`config.mk`:
```
export PLATFORM = ihp-sg13g2
export DESIGN_NAME = meteor_scheduler_flat
export DESIGN_NICKNAME = d
export VERILOG_FILES = /design/src/rtl/meteor_pkg.sv /design/src/rtl/meteor_scheduler_if.sv /design/src/rtl/lfsr16.sv /design/src/rtl/meteor_scheduler.sv /design/src/flat_wrapper.sv
export SDC_FILE = /design/constraint.sdc
export NUM_CORES = 1
export LEC_CHECK = 0
export ABC_AREA = 1
export CORE_UTILIZATION = 67
export CTS_CLUSTER_DIAMETER = 80
export CTS_CLUSTER_SIZE = 7
export DETAILED_ROUTE_END_ITERATION = 8
export DONT_BUFFER_PORTS = 1
export GPL_TIMING_DRIVEN = 0
export PLACE_DENSITY = 0.83
export REMOVE_ABC_BUFFERS = 1
export SKIP_CTS_REPAIR_TIMING = 1
export SYNTH_ARGS = -nofsm -noshare
export SYNTH_HDL_FRONTEND = slang
export SYNTH_SLANG_ARGS = --single-unit
```
`constraint.sdc`:
```
create_clock -name clk -period 3.6 [get_ports clk]
set_input_delay 0.18 -clock clk [delete_from_list [all_inputs] [get_ports clk]]
set_output_delay 0.18 -clock clk [all_outputs]
set_load 0.01 [all_outputs]
```
`src/rtl/meteor_pkg.sv`:
```
// Shared definitions for the meteor-dodge game: playfield geometry,
// slot indexing, scheduler FSM states and the spawn LFSR step.
package meteor_pkg;

    localparam int DEF_SCREEN_W    = 640;
    localparam int DEF_SCREEN_H    = 480;
    localparam int DEF_METEOR_SIZE = 16;
    localparam int MAX_METEORS     = 8;

    localparam logic [15:0] LFSR_TAPS     = 16'hB400;
    localparam logic [15:0] DEF_LFSR_SEED = 16'hACE1;

    // Wide enough to address up to MAX_METEORS slots.
    typedef logic [2:0] slot_idx_t;

    typedef enum logic [1:0] {
        ST_IDLE  = 2'd0,
        ST_MOVE  = 2'd1,
        ST_SPAWN = 2'd2
    } sched_state_t;

    // One step of the right-shifting Galois LFSR.
    function automatic logic [15:0] lfsr_step(input logic [15:0] s);
        return s[0] ? ((s >> 1) ^ LFSR_TAPS) : (s >> 1);
    endfunction

endpackage

```
`src/rtl/meteor_scheduler_if.sv`:
```
// Control and slot-state bundle between the game controller (master)
// and the meteor scheduler (slave).
interface meteor_scheduler_if #(
    parameter int NUM_METEORS = 6
);
    logic                        tick;
    logic                        enable;
    logic                        clear;
    logic [2:0]                  speed;
    logic [NUM_METEORS-1:0][9:0] meteor_x;
    logic [NUM_METEORS-1:0][8:0] meteor_y;
    logic [NUM_METEORS-1:0]      meteor_active;
    logic                        passed;
    logic                        spawn_dropped;
    logic                        tick_overrun;
    logic                        busy;

    modport master (
        output tick, enable, clear, speed,
        input  meteor_x, meteor_y, meteor_active,
        input  passed, spawn_dropped, tick_overrun, busy
    );

    modport slave (
        input  tick, enable, clear, speed,
        output meteor_x, meteor_y, meteor_active,
        output passed, spawn_dropped, tick_overrun, busy
    );
endinterface

```
`src/rtl/lfsr16.sv`:
```
// Free-running 16-bit Galois LFSR used as the spawn x-position source.
module lfsr16
    import meteor_pkg::*;
#(
    parameter logic [15:0] SEED = DEF_LFSR_SEED
) (
    input  logic        clk,
    input  logic        reset_n,
    output logic [15:0] state_o
);

    logic [15:0] state_q;
    logic [15:0] state_d;

    // Advance every cycle; the scheduler samples whatever value is current.
    always_comb begin
        state_d = lfsr_step(state_q);
    end

    // State register, back to the seed on reset only (clear leaves it running).
    always_ff @(posedge clk or negedge reset_n) begin
        if (!reset_n) begin
            state_q <= SEED;
        end else begin
            state_q <= state_d;
        end
    end

    assign state_o = state_q;

endmodule

```
`src/rtl/meteor_scheduler.sv`:
```
// Meteor slot pool: per game tick, sweeps every slot to move/retire it,
// then tries to allocate one free slot to a new meteor.
module meteor_scheduler
    import meteor_pkg::*;
#(
    parameter int          NUM_METEORS    = 6,
    parameter int          SCREEN_W       = DEF_SCREEN_W,
    parameter int          SCREEN_H       = DEF_SCREEN_H,
    parameter int          METEOR_SIZE    = DEF_METEOR_SIZE,
    parameter int          SPAWN_INTERVAL = 30,
    parameter logic [15:0] LFSR_SEED      = DEF_LFSR_SEED
) (
    input  logic               clk,
    input  logic               reset_n,
    meteor_scheduler_if.slave  bus
);

    localparam int              CNT_W    = (SPAWN_INTERVAL > 1) ? $clog2(SPAWN_INTERVAL) : 1;
    localparam logic [CNT_W-1:0] CNT_MAX = CNT_W'(SPAWN_INTERVAL - 1);
    localparam logic [9:0]      XRANGE   = 10'(SCREEN_W - METEOR_SIZE);
    localparam logic [9:0]      Y_LIMIT  = 10'(SCREEN_H);
    localparam slot_idx_t       LAST_IDX = slot_idx_t'(NUM_METEORS - 1);

    sched_state_t                state_q, state_d;
    slot_idx_t                   idx_q, idx_d;
    slot_idx_t                   ptr_q, ptr_d;
    logic                        pending_q, pending_d;
    logic [CNT_W-1:0]            cnt_q, cnt_d;
    logic [NUM_METEORS-1:0][9:0] x_q, x_d;
    logic [NUM_METEORS-1:0][8:0] y_q, y_d;
    logic [NUM_METEORS-1:0]      active_q, active_d;
    logic                        passed_q, passed_d;
    logic                        dropped_q, dropped_d;
    logic                        overrun_q, overrun_d;

    logic [15:0] lfsr_state;
    logic [5:0]  lfsr_unused;
    logic [9:0]  spawn_v;
    logic [9:0]  spawn_x;
    logic        tick_acc;
    logic [9:0]  y_sum;
    logic        free_found;
    slot_idx_t   free_idx;
    slot_idx_t   cand;

    lfsr16 #(
        .SEED(LFSR_SEED)
    ) u_lfsr (
        .clk    (clk),
        .reset_n(reset_n),
        .state_o(lfsr_state)
    );

    // Only the low ten bits feed the x position.
    assign spawn_v     = lfsr_state[9:0];
    assign lfsr_unused = lfsr_state[15:10];
    // Fold the 0..1023 range into the legal left-edge range by one subtraction.
    assign spawn_x     = (spawn_v < XRANGE) ? spawn_v : (spawn_v - XRANGE);
    assign tick_acc    = bus.tick & bus.enable;
    assign y_sum       = {1'b0, y_q[idx_q]} + {7'b0, bus.speed};

    // First free slot at or after the round-robin pointer, wrapping.
    always_comb begin
        free_found = 1'b0;
        free_idx   = '0;
        cand       = '0;
        for (int i = 0; i < NUM_METEORS; i++) begin
            cand = slot_idx_t'((int'(ptr_q) + i) % NUM_METEORS);
            if (!free_found && !active_q[cand]) begin
                free_found = 1'b1;
                free_idx   = cand;
            end
        end
    end

    // Next-state logic: tick acceptance, slot sweep, spawn, clear override.
    always_comb begin
        state_d   = state_q;
        idx_d     = idx_q;
        ptr_d     = ptr_q;
        pending_d = pending_q;
        cnt_d     = cnt_q;
        x_d       = x_q;
        y_d       = y_q;
        active_d  = active_q;
        passed_d  = 1'b0;
        dropped_d = 1'b0;
        overrun_d = 1'b0;

        case (state_q)
            ST_IDLE: begin
                if (pending_q) begin
                    // A tick landing on the consume cycle becomes the new pending one.
                    state_d   = ST_MOVE;
                    idx_d     = '0;
                    pending_d = tick_acc;
                end else if (tick_acc) begin
                    state_d = ST_MOVE;
                    idx_d   = '0;
                end
            end

            ST_MOVE: begin
                if (tick_acc) begin
                    if (pending_q) overrun_d = 1'b1;
                    else           pending_d = 1'b1;
                end
                if (active_q[idx_q]) begin
                    if (y_sum >= Y_LIMIT) begin
                        active_d[idx_q] = 1'b0;
                        y_d[idx_q]      = '0;
                        passed_d        = 1'b1;
                    end else begin
                        y_d[idx_q] = y_sum[8:0];
                    end
                end
                if (idx_q == LAST_IDX) state_d = ST_SPAWN;
                else                   idx_d   = idx_q + 1'b1;
            end

            ST_SPAWN: begin
                if (tick_acc) begin
                    if (pending_q) overrun_d = 1'b1;
                    else           pending_d = 1'b1;
                end
                if (cnt_q == CNT_MAX) begin
                    if (free_found) begin
                        active_d[free_idx] = 1'b1;
                        y_d[free_idx]      = '0;
                        x_d[free_idx]      = spawn_x;
                        ptr_d              = (free_idx == LAST_IDX) ? '0 : free_idx + 1'b1;
                        cnt_d              = '0;
                    end else begin
                        // Counter stays at max so the next tick retries.
                        dropped_d = 1'b1;
                    end
                end else begin
                    cnt_d = cnt_q + 1'b1;
                end
                state_d = ST_IDLE;
            end

            default: state_d = ST_IDLE;
        endcase

        if (bus.clear) begin
            state_d   = ST_IDLE;
            idx_d     = '0;
            ptr_d     = '0;
            pending_d = 1'b0;
            cnt_d     = '0;
            x_d       = '0;
            y_d       = '0;
            active_d  = '0;
            passed_d  = 1'b0;
            dropped_d = 1'b0;
            overrun_d = 1'b0;
        end
    end

    // State and output registers.
    always_ff @(posedge clk or negedge reset_n) begin
        if (!reset_n) begin
            state_q   <= ST_IDLE;
            idx_q     <= '0;
            ptr_q     <= '0;
            pending_q <= 1'b0;
            cnt_q     <= '0;
            x_q       <= '0;
            y_q       <= '0;
            active_q  <= '0;
            passed_q  <= 1'b0;
            dropped_q <= 1'b0;
            overrun_q <= 1'b0;
        end else begin
            state_q   <= state_d;
            idx_q     <= idx_d;
            ptr_q     <= ptr_d;
            pending_q <= pending_d;
            cnt_q     <= cnt_d;
            x_q       <= x_d;
            y_q       <= y_d;
            active_q  <= active_d;
            passed_q  <= passed_d;
            dropped_q <= dropped_d;
            overrun_q <= overrun_d;
        end
    end

    assign bus.meteor_x      = x_q;
    assign bus.meteor_y      = y_q;
    assign bus.meteor_active = active_q;
    assign bus.passed        = passed_q;
    assign bus.spawn_dropped = dropped_q;
    assign bus.tick_overrun  = overrun_q;
    assign bus.busy          = (state_q != ST_IDLE);

endmodule

```
`src/flat_wrapper.sv`:
```
// flat-port wrapper written by rule: the top's interface ports become plain ports
module meteor_scheduler_flat import meteor_pkg::*;
#(
    parameter int          NUM_METEORS    = 6,
    parameter int          SCREEN_W       = DEF_SCREEN_W,
    parameter int          SCREEN_H       = DEF_SCREEN_H,
    parameter int          METEOR_SIZE    = DEF_METEOR_SIZE,
    parameter int          SPAWN_INTERVAL = 30,
    parameter logic [15:0] LFSR_SEED      = DEF_LFSR_SEED
)
  (clk, reset_n, bus_tick, bus_enable, bus_clear, bus_speed, bus_meteor_x, bus_meteor_y, bus_meteor_active, bus_passed, bus_spawn_dropped, bus_tick_overrun, bus_busy);
  meteor_scheduler_if #(.NUM_METEORS(NUM_METEORS)) bus_i ();
  input  logic clk;
  input  logic reset_n;
  input wire logic [$bits(bus_i.tick)-1:0] bus_tick;
  input wire logic [$bits(bus_i.enable)-1:0] bus_enable;
  input wire logic [$bits(bus_i.clear)-1:0] bus_clear;
  input wire logic [$bits(bus_i.speed)-1:0] bus_speed;
  output wire logic [$bits(bus_i.meteor_x)-1:0] bus_meteor_x;
  output wire logic [$bits(bus_i.meteor_y)-1:0] bus_meteor_y;
  output wire logic [$bits(bus_i.meteor_active)-1:0] bus_meteor_active;
  output wire logic [$bits(bus_i.passed)-1:0] bus_passed;
  output wire logic [$bits(bus_i.spawn_dropped)-1:0] bus_spawn_dropped;
  output wire logic [$bits(bus_i.tick_overrun)-1:0] bus_tick_overrun;
  output wire logic [$bits(bus_i.busy)-1:0] bus_busy;
  assign bus_i.tick = bus_tick;
  assign bus_i.enable = bus_enable;
  assign bus_i.clear = bus_clear;
  assign bus_i.speed = bus_speed;
  assign bus_meteor_x = bus_i.meteor_x;
  assign bus_meteor_y = bus_i.meteor_y;
  assign bus_meteor_active = bus_i.meteor_active;
  assign bus_passed = bus_i.passed;
  assign bus_spawn_dropped = bus_i.spawn_dropped;
  assign bus_tick_overrun = bus_i.tick_overrun;
  assign bus_busy = bus_i.busy;
  meteor_scheduler #(.NUM_METEORS(NUM_METEORS), .SCREEN_W(SCREEN_W), .SCREEN_H(SCREEN_H), .METEOR_SIZE(METEOR_SIZE), .SPAWN_INTERVAL(SPAWN_INTERVAL), .LFSR_SEED(LFSR_SEED)) u_core (.clk(clk), .reset_n(reset_n), .bus(bus_i));
endmodule
```
# ---- Word-level counts from Yosys, hierarchy flattened
# Index checks and enable logic that the tools add are counted.
dict set report op_classes {
  n_addsub 10
  n_div 6
  n_lt_le_gt_ge 12
  eq_ne 14
  n_mux 93
  n_bitwise 9
  n_reduce_logical 32
}
# op count
set op_table {}
lappend op_table {{2-to-1 mux 54 bit} 5}
lappend op_table {{2-to-1 mux 60 bit} 4}
lappend op_table {{remainder unit 32 x 4 -> 32 bit (second input constant)} 5}
lappend op_table {{bitwise AND 54 bit} 2}
lappend op_table {{NOT 54 bit} 2}
lappend op_table {{case mux 54 bit (2 select lines)} 1}
lappend op_table {{bitwise mux 60 bit} 1}
lappend op_table {{bitwise mux 54 bit} 1}
lappend op_table {{demux 9 bit (select 3 bit)} 2}
lappend op_table {{2-to-1 mux 3 bit} 15}
lappend op_table {{< comparator 3 x 4 -> 1 bit (second input constant)} 8}
lappend op_table {{remainder unit 4 x 4 -> 32 bit (second input constant)} 1}
lappend op_table {{demux 10 bit (select 3 bit)} 1}
lappend op_table {{2-to-1 mux 1 bit} 30}
lappend op_table {{2-to-1 mux 6 bit} 5}
lappend op_table {{binary-select mux 9 bit (select 3 bit)} 1}
lappend op_table {{2-to-1 mux 9 bit} 3}
lappend op_table {{binary-select mux 1 bit (select 3 bit)} 7}
lappend op_table {{2-to-1 mux 10 bit} 2}
lappend op_table {{2-to-1 mux 5 bit} 4}
lappend op_table {{inequality test 3 x 2 -> 1 bit (second input constant)} 6}
lappend op_table {{2-to-1 mux 16 bit} 1}
lappend op_table {{case mux 6 bit (2 select lines)} 1}
lappend op_table {{adder 9 x 3 -> 10 bit} 1}
lappend op_table {{36 further kinds} 67}
dict set report totals {
  ff_bits 153
  inputBits 8
  output_inout_bits 124
}

# ---- Logic depth before layout (Yosys ltp)
dict set report depth {
  word_depth 29
  ltp_mapped 24
}

# ---- Cells and area by module
# A second synthesis with hierarchy kept.
dict set report unflattened {
  cells_unflattened 1026
  area_unflattened_um2 14681.1
}
# mod n_inst cells_each area_per_inst_um2
set by_module_without_submodules {}
lappend by_module_without_submodules {meteor_scheduler 1 983 13699.6}
lappend by_module_without_submodules {lfsr16 1 43 981.6}

# ---- Worst setup path after synthesis
# Ideal clock, no wire load.
dict set report synth_timing {
  path_type {register to register}
  start {register u_core.idx_q[0]}
  end {register u_core.y_q (netlist bit u_core.bus.meteor_y[27])}
  setup_ns 0.116
  t_arrival_ns 1.860
  t_required_ns 3.484
  setup_slack_ns 1.624
  stages_incl_launch_ff 24
  period_less_slack_ns 1.976
  path_cell_list {dfrbpq_1 buf_8 nand3_1 buf_2 nor2b_1 nor2_1 nand3_1 nand2b_2 nand2_2 nor2b_2 nor2b_2 nor2b_2 nand3_1 nor2_2 nand3_1 nand2_2 buf_8 nand2_2 buf_8 nand3_1 and2_1 buf_8 nand2_2 nand2_2}
}
dict set report synth_via {
  elab_chain_cells 10
  word_cells_on_any_way 20
  classes_between {add/sub: 1; order compare: 3; eq/ne: 1; mux: 11; bitwise: 2; reduce/logical: 2}
}
# item line_no
set synth_rtl {}
lappend synth_rtl {{from (decl)} meteor_scheduler.sv:25} ;# slot_idx_t idx_q, idx_d;
lappend synth_rtl {{from (signal assigned)} meteor_scheduler.sv:177} ;# idx_q <= idx_d;
lappend synth_rtl {{parallel branches: the longest is 10 deep, another holds adder 9 x 3 -> 10 bit} --}
lappend synth_rtl {{to (signal assigned)} meteor_scheduler.sv:182} ;# y_q <= y_d;
lappend synth_rtl {{to (decl)} meteor_scheduler.sv:30} ;# logic [NUM_METEORS-1:0][8:0] y_q, y_d;
# Parallel ways; which one is timed is not known. The select of a mux whose other input is x is not followed.
# A chain may end at the register's enable or synchronous reset.

# ---- Worst setup path after layout
dict set report layout_timing {
  start {register u_core.idx_q[2]}
  end {register u_core.y_q (netlist bit u_core.bus.meteor_y[0])}
}
# Same word-level chain as after synthesis.

==> qor.json <==
{
  "grt": {
    "initial_antenna_violation_count": 0,
    "grt_first_pass_wirelength_mm": 56.4,
    "grt_pass1_vias": 7650,
    "largest_net_degree_at_the_start_of_global_routing": 154,
    "grt_usage_pct": 13.7,
    "grt_overflow_total": 0
  },
  "floorplanning": {
    "die_h_um": 189,
    "overall_die_width_um": 189,
    "core_region_um2": 23200,
    "die_area_um2": 35800,
    "io_pins": 132,
    "initial_utilization_pct": 68.5,
    "tapCellCount": 0,
    "core.rowCount": 40
  },
  "run": {
    "cap_viol_max_count": 0
  },
  "sta": {
    "finalHoldWorstSlack_ns": -0.0571,
    "final_hold_viol_count": 94,
    "timing.final.max_slew_violations": 0,
    "fin_worst_skew_ns": 0.0118,
    "relSlewSlack_pct": 82.2,
    "setup_viols_final": 0,
    "final_min_period_over_clock_period_pct": 89.0,
    "tightestPinTransition_ns": 0.447,
    "final.min_clock_period_ns": 3.20,
    "rsz0062_at_grt": "no",
    "timing.setup.tns_ns": 0,
    "max_freq_mhz": 312,
    "fanout_violations": 1
  },
  "clock_tree": {
    "clock_sinks": 153,
    "clk_pin_slew_ns": 0.03,
    "htree_levels": 5,
    "clkLatencyLatePin_ns": 0.37,
    "tritoncts.num_buffers": 49,
    "tritoncts": "built",
    "cts-root-to-sink-buffers": 3,
    "clk_tree_root_cell": "sg13g2_buf_8"
  },
  "worst_setup_path": {
    "cp-startpoint": "u_core.idx_q[2]$_DFFE_PN0P_",
    "reg2regPathDepth": 23,
    "cp.required_ns": 3.85,
    "setup.worst_path.start_class": "flop",
    "critical_path_arrival_ns": 3.45,
    "rr_startpoint": "u_core.idx_q[2]$_DFFE_PN0P_",
    "r2r_end": "u_core.bus.meteor_y[0]$_DFFE_PN0P_",
    "setup.worst_path.class": "reg2reg",
    "end_point_of_the_critical_path": "u_core.bus.meteor_y[0]$_DFFE_PN0P_",
    "regToRegSetupSlack_ns": 0.40,
    "critical_path.endpoint_type": "flop",
    "worst-path-max-fanout": 8
  },
  "yosys": {
    "post_synth_instance_area_um2": 15900,
    "yosys_warnings": 1,
    "syn_area_per_cell_um2": 14.6,
    "ys_ff_latch": 153,
    "synth-seq-area-share_pct": 47.1,
    "syn-instance-count": 1090,
    "synth_cell_type_count": 33
  },
  "place": {
    "placement.io_buffers": 0,
    "globalplace.congestion": 0.534,
    "hpwl_mm": 26.1
  },
  "pwr": {
    "totalPowerFinal_mw": 5.42,
    "vdd_ir_drop_max_mv": 7.18,
    "power_density_nw_per_um2": 314,
    "power.leakage_nw": 497
  },
  "detailed_routing": {
    "detailedRoute.firstPassIterationCount": 5,
    "routedWlPerCell_um": 31.8,
    "metal2_length_mm": 18.3,
    "drc": 0,
    "routed_wirelength_mm": 36.9,
    "first_iter_violations": 788,
    "metal4WireLength_mm": 2.87,
    "postRouteAntennaNets": 0,
    "highest_layer_used_for_signal_routing": "Metal5",
    "route.vias.total": 8074,
    "viasPerCell": 6.95,
    "metal3_wirelength_mm": 15.7
  },
  "run_status": {
    "violated_checks": "negative hold slack, max-fanout violations",
    "outcome": "finished, violations left"
  },
  "min_path": {
    "min-delay-path-class": "in2async"
  },
  "cells_and_area": {
    "synthToLayoutAreaGrowth_pct": 8.57,
    "post_route_cells_drive_above_1_share_pct": 18.3,
    "final_net_count": 1164,
    "n_fill_cell": 965,
    "inserted_diodes": 0
  }
}
## sequential cells by signal (all words and copies together) (netlist names)
name                      cells
u_core.bus.passed             1
u_core.bus.spawn_dropped      1
u_core.bus.meteor_y          54
u_core.state_q                2
u_core.bus.meteor_active      6
u_core.pending_q              1
u_core.cnt_q                  5
u_core.u_lfsr.state_o        16
u_core.ptr_q                  3
u_core.bus.tick_overrun       1
u_core.bus.meteor_x          60
u_core.idx_q                  3
## layout by cell type, fill, tap and decap left out, drive strengths merged
master	synthesis	routed
nand2	316	316
dfrbpq	153	153
nand3	150	150
buf	69	127
o21ai	124	124
inv	89	96
nor2	64	64
nor2b	24	24
a21oi	22	22
nor3	17	17
a22oi	13	13
nand2b	11	11
and2	8	8
nand4	7	7
a21o	7	7
dlygate4sd3	0	6
nand3b	5	5
a221oi	3	3
nor4	3	3
xnor2	2	2
xor2	2	2
or2	1	1
## where the power goes
part	total [mW]	switching (mW)	internal, mW
Sequential	2.58	0.111	2.47
Combinational	0.915	0.667	0.248
Clock	1.92	0.598	1.32
## through the flow
stage / setup WS (ns) / util (%) / cell area, um^2 / hold WS (ns) / cells
after floorplan: 1.10 / - / 15100 / 0.193 / 1021
after global placement: 0.403 / 64.9 / 15100 / 0.195 / 1021
after detailed placement: 0.529 / 67.4 / 15600 / 0.206 / 1099
after CTS: 0.488 / 74.0 / 17200 / -0.0281 / 1155
after global routing: 0.137 / 74.4 / 17300 / 0.000623 / 1161
final: 0.397 / 74.4 / 17300 / -0.0571 / 1161
## synthesized netlist by cell type
master / count / area [um^2]
sg13g2_nand4_1: 7 / 76.2
sg13g2_and2_1: 8 / 72.6
sg13g2_buf_1: 30 / 218
sg13g2_buf_16: 1 / 45.4
sg13g2_nor2b_2: 8 / 102
sg13g2_nand2_1: 178 / 1290
sg13g2_a21o_1: 7 / 88.9
sg13g2_buf_8: 12 / 283
sg13g2_a221oi_1: 3 / 43.5
sg13g2_inv_2: 7 / 50.8
sg13g2_inv_4: 1 / 10.9
sg13g2_nor3_2: 1 / 16.3
sg13g2_nand2b_1: 10 / 90.7
sg13g2_o21ai_1: 124 / 1120
sg13g2_a21oi_2: 3 / 43.5
sg13g2_nor3_1: 16 / 145
sg13g2_buf_4: 11 / 160
sg13g2_nor2_1: 59 / 428
sg13g2_nand2_2: 138 / 1500
sg13g2_nand3b_1: 5 / 63.5
sg13g2_nand2b_2: 1 / 14.5
sg13g2_nand3_1: 150 / 1360
sg13g2_or2_1: 1 / 9.07
sg13g2_xnor2_1: 2 / 29.0
sg13g2_dfrbpq_1: 153 / 7500
sg13g2_xor2_1: 2 / 29.0
sg13g2_a21oi_1: 19 / 172
sg13g2_inv_1: 81 / 441
sg13g2_nor2b_1: 16 / 145
sg13g2_nor4_1: 3 / 32.7
sg13g2_a22oi_1: 13 / 141
sg13g2_nor2_2: 5 / 54.4
sg13g2_buf_2: 15 / 136
## critical path, cell delays in order (launching register included)
cell and delay [ns]:
sg13g2_dfrbpq_1 0.20, sg13g2_buf_1 0.18, sg13g2_nor2_2 0.10, sg13g2_nand2_1 0.16, sg13g2_inv_1 0.06, sg13g2_buf_1 0.17
sg13g2_buf_1 0.22, sg13g2_nand2_1 0.11, sg13g2_nand3b_1 0.06, sg13g2_nor4_1 0.06, sg13g2_inv_1 0.04, sg13g2_nor2b_2 0.11
sg13g2_nand3_1 0.18, sg13g2_nor2_2 0.14, sg13g2_nand3_1 0.11, sg13g2_nand2_2 0.07, sg13g2_buf_1 0.19, sg13g2_nand2_2 0.10
sg13g2_buf_1 0.20, sg13g2_nand3_1 0.09, sg13g2_and2_1 0.14, sg13g2_buf_1 0.28, sg13g2_nand2_2 0.10, sg13g2_nand2_2 0.05
## worst min-delay path by stage
stage | to | slack [ns] | cells past startpoint
2_1_floorplan | u_core.u_lfsr.state_o[1]$_DFF_PN0_ | 0.19 | 0
3_3_place_gp | u_core.u_lfsr.state_o[2]$_DFF_PN0_ | 0.20 | 0
3_5_place_dp | u_core.u_lfsr.state_o[2]$_DFF_PN0_ | 0.21 | 0
4_1_cts | u_core.state_q[0]$_DFFE_PN0P_ | -0.03 | 3
5_1_grt | u_core.pending_q$_DFFE_PN0P_ | 0.0006 | 3
6_report | u_core.bus.meteor_y[5]$_DFFE_PN0P_ | -0.06 | 0
## final cells by class
type,instances,area [um^2],area share (%)
Timing Repair Buffer,84,664,3.84
Clock inverter,7,38.1,0.220
Clock buffer,49,1500,8.70
Multi-Input combinational cell,779,7080,41.0
Inverter,89,503,2.91
Sequential cell,153,7500,43.4
## cell families after synthesis
group | Yosys count | share of synthesized area [%]
and+or+nand+nor | 606 | 34.0
buffers and inverters | 158 | 8.45
DFF | 153 | 47.1
AOI/OAI and AO/OA | 169 | 10.1
xor gates and xnor gates | 4 | 0.365
## routing by layer
metal / GRT usage (%) / vias up
Metal1: - / 3837
Metal2: 35.6 / 3792
Metal3: 20.1 / 435
Metal4: 0.974 / 10
Metal5: 0 / -
No activity file was read; power rests on OpenSTA's default activity.
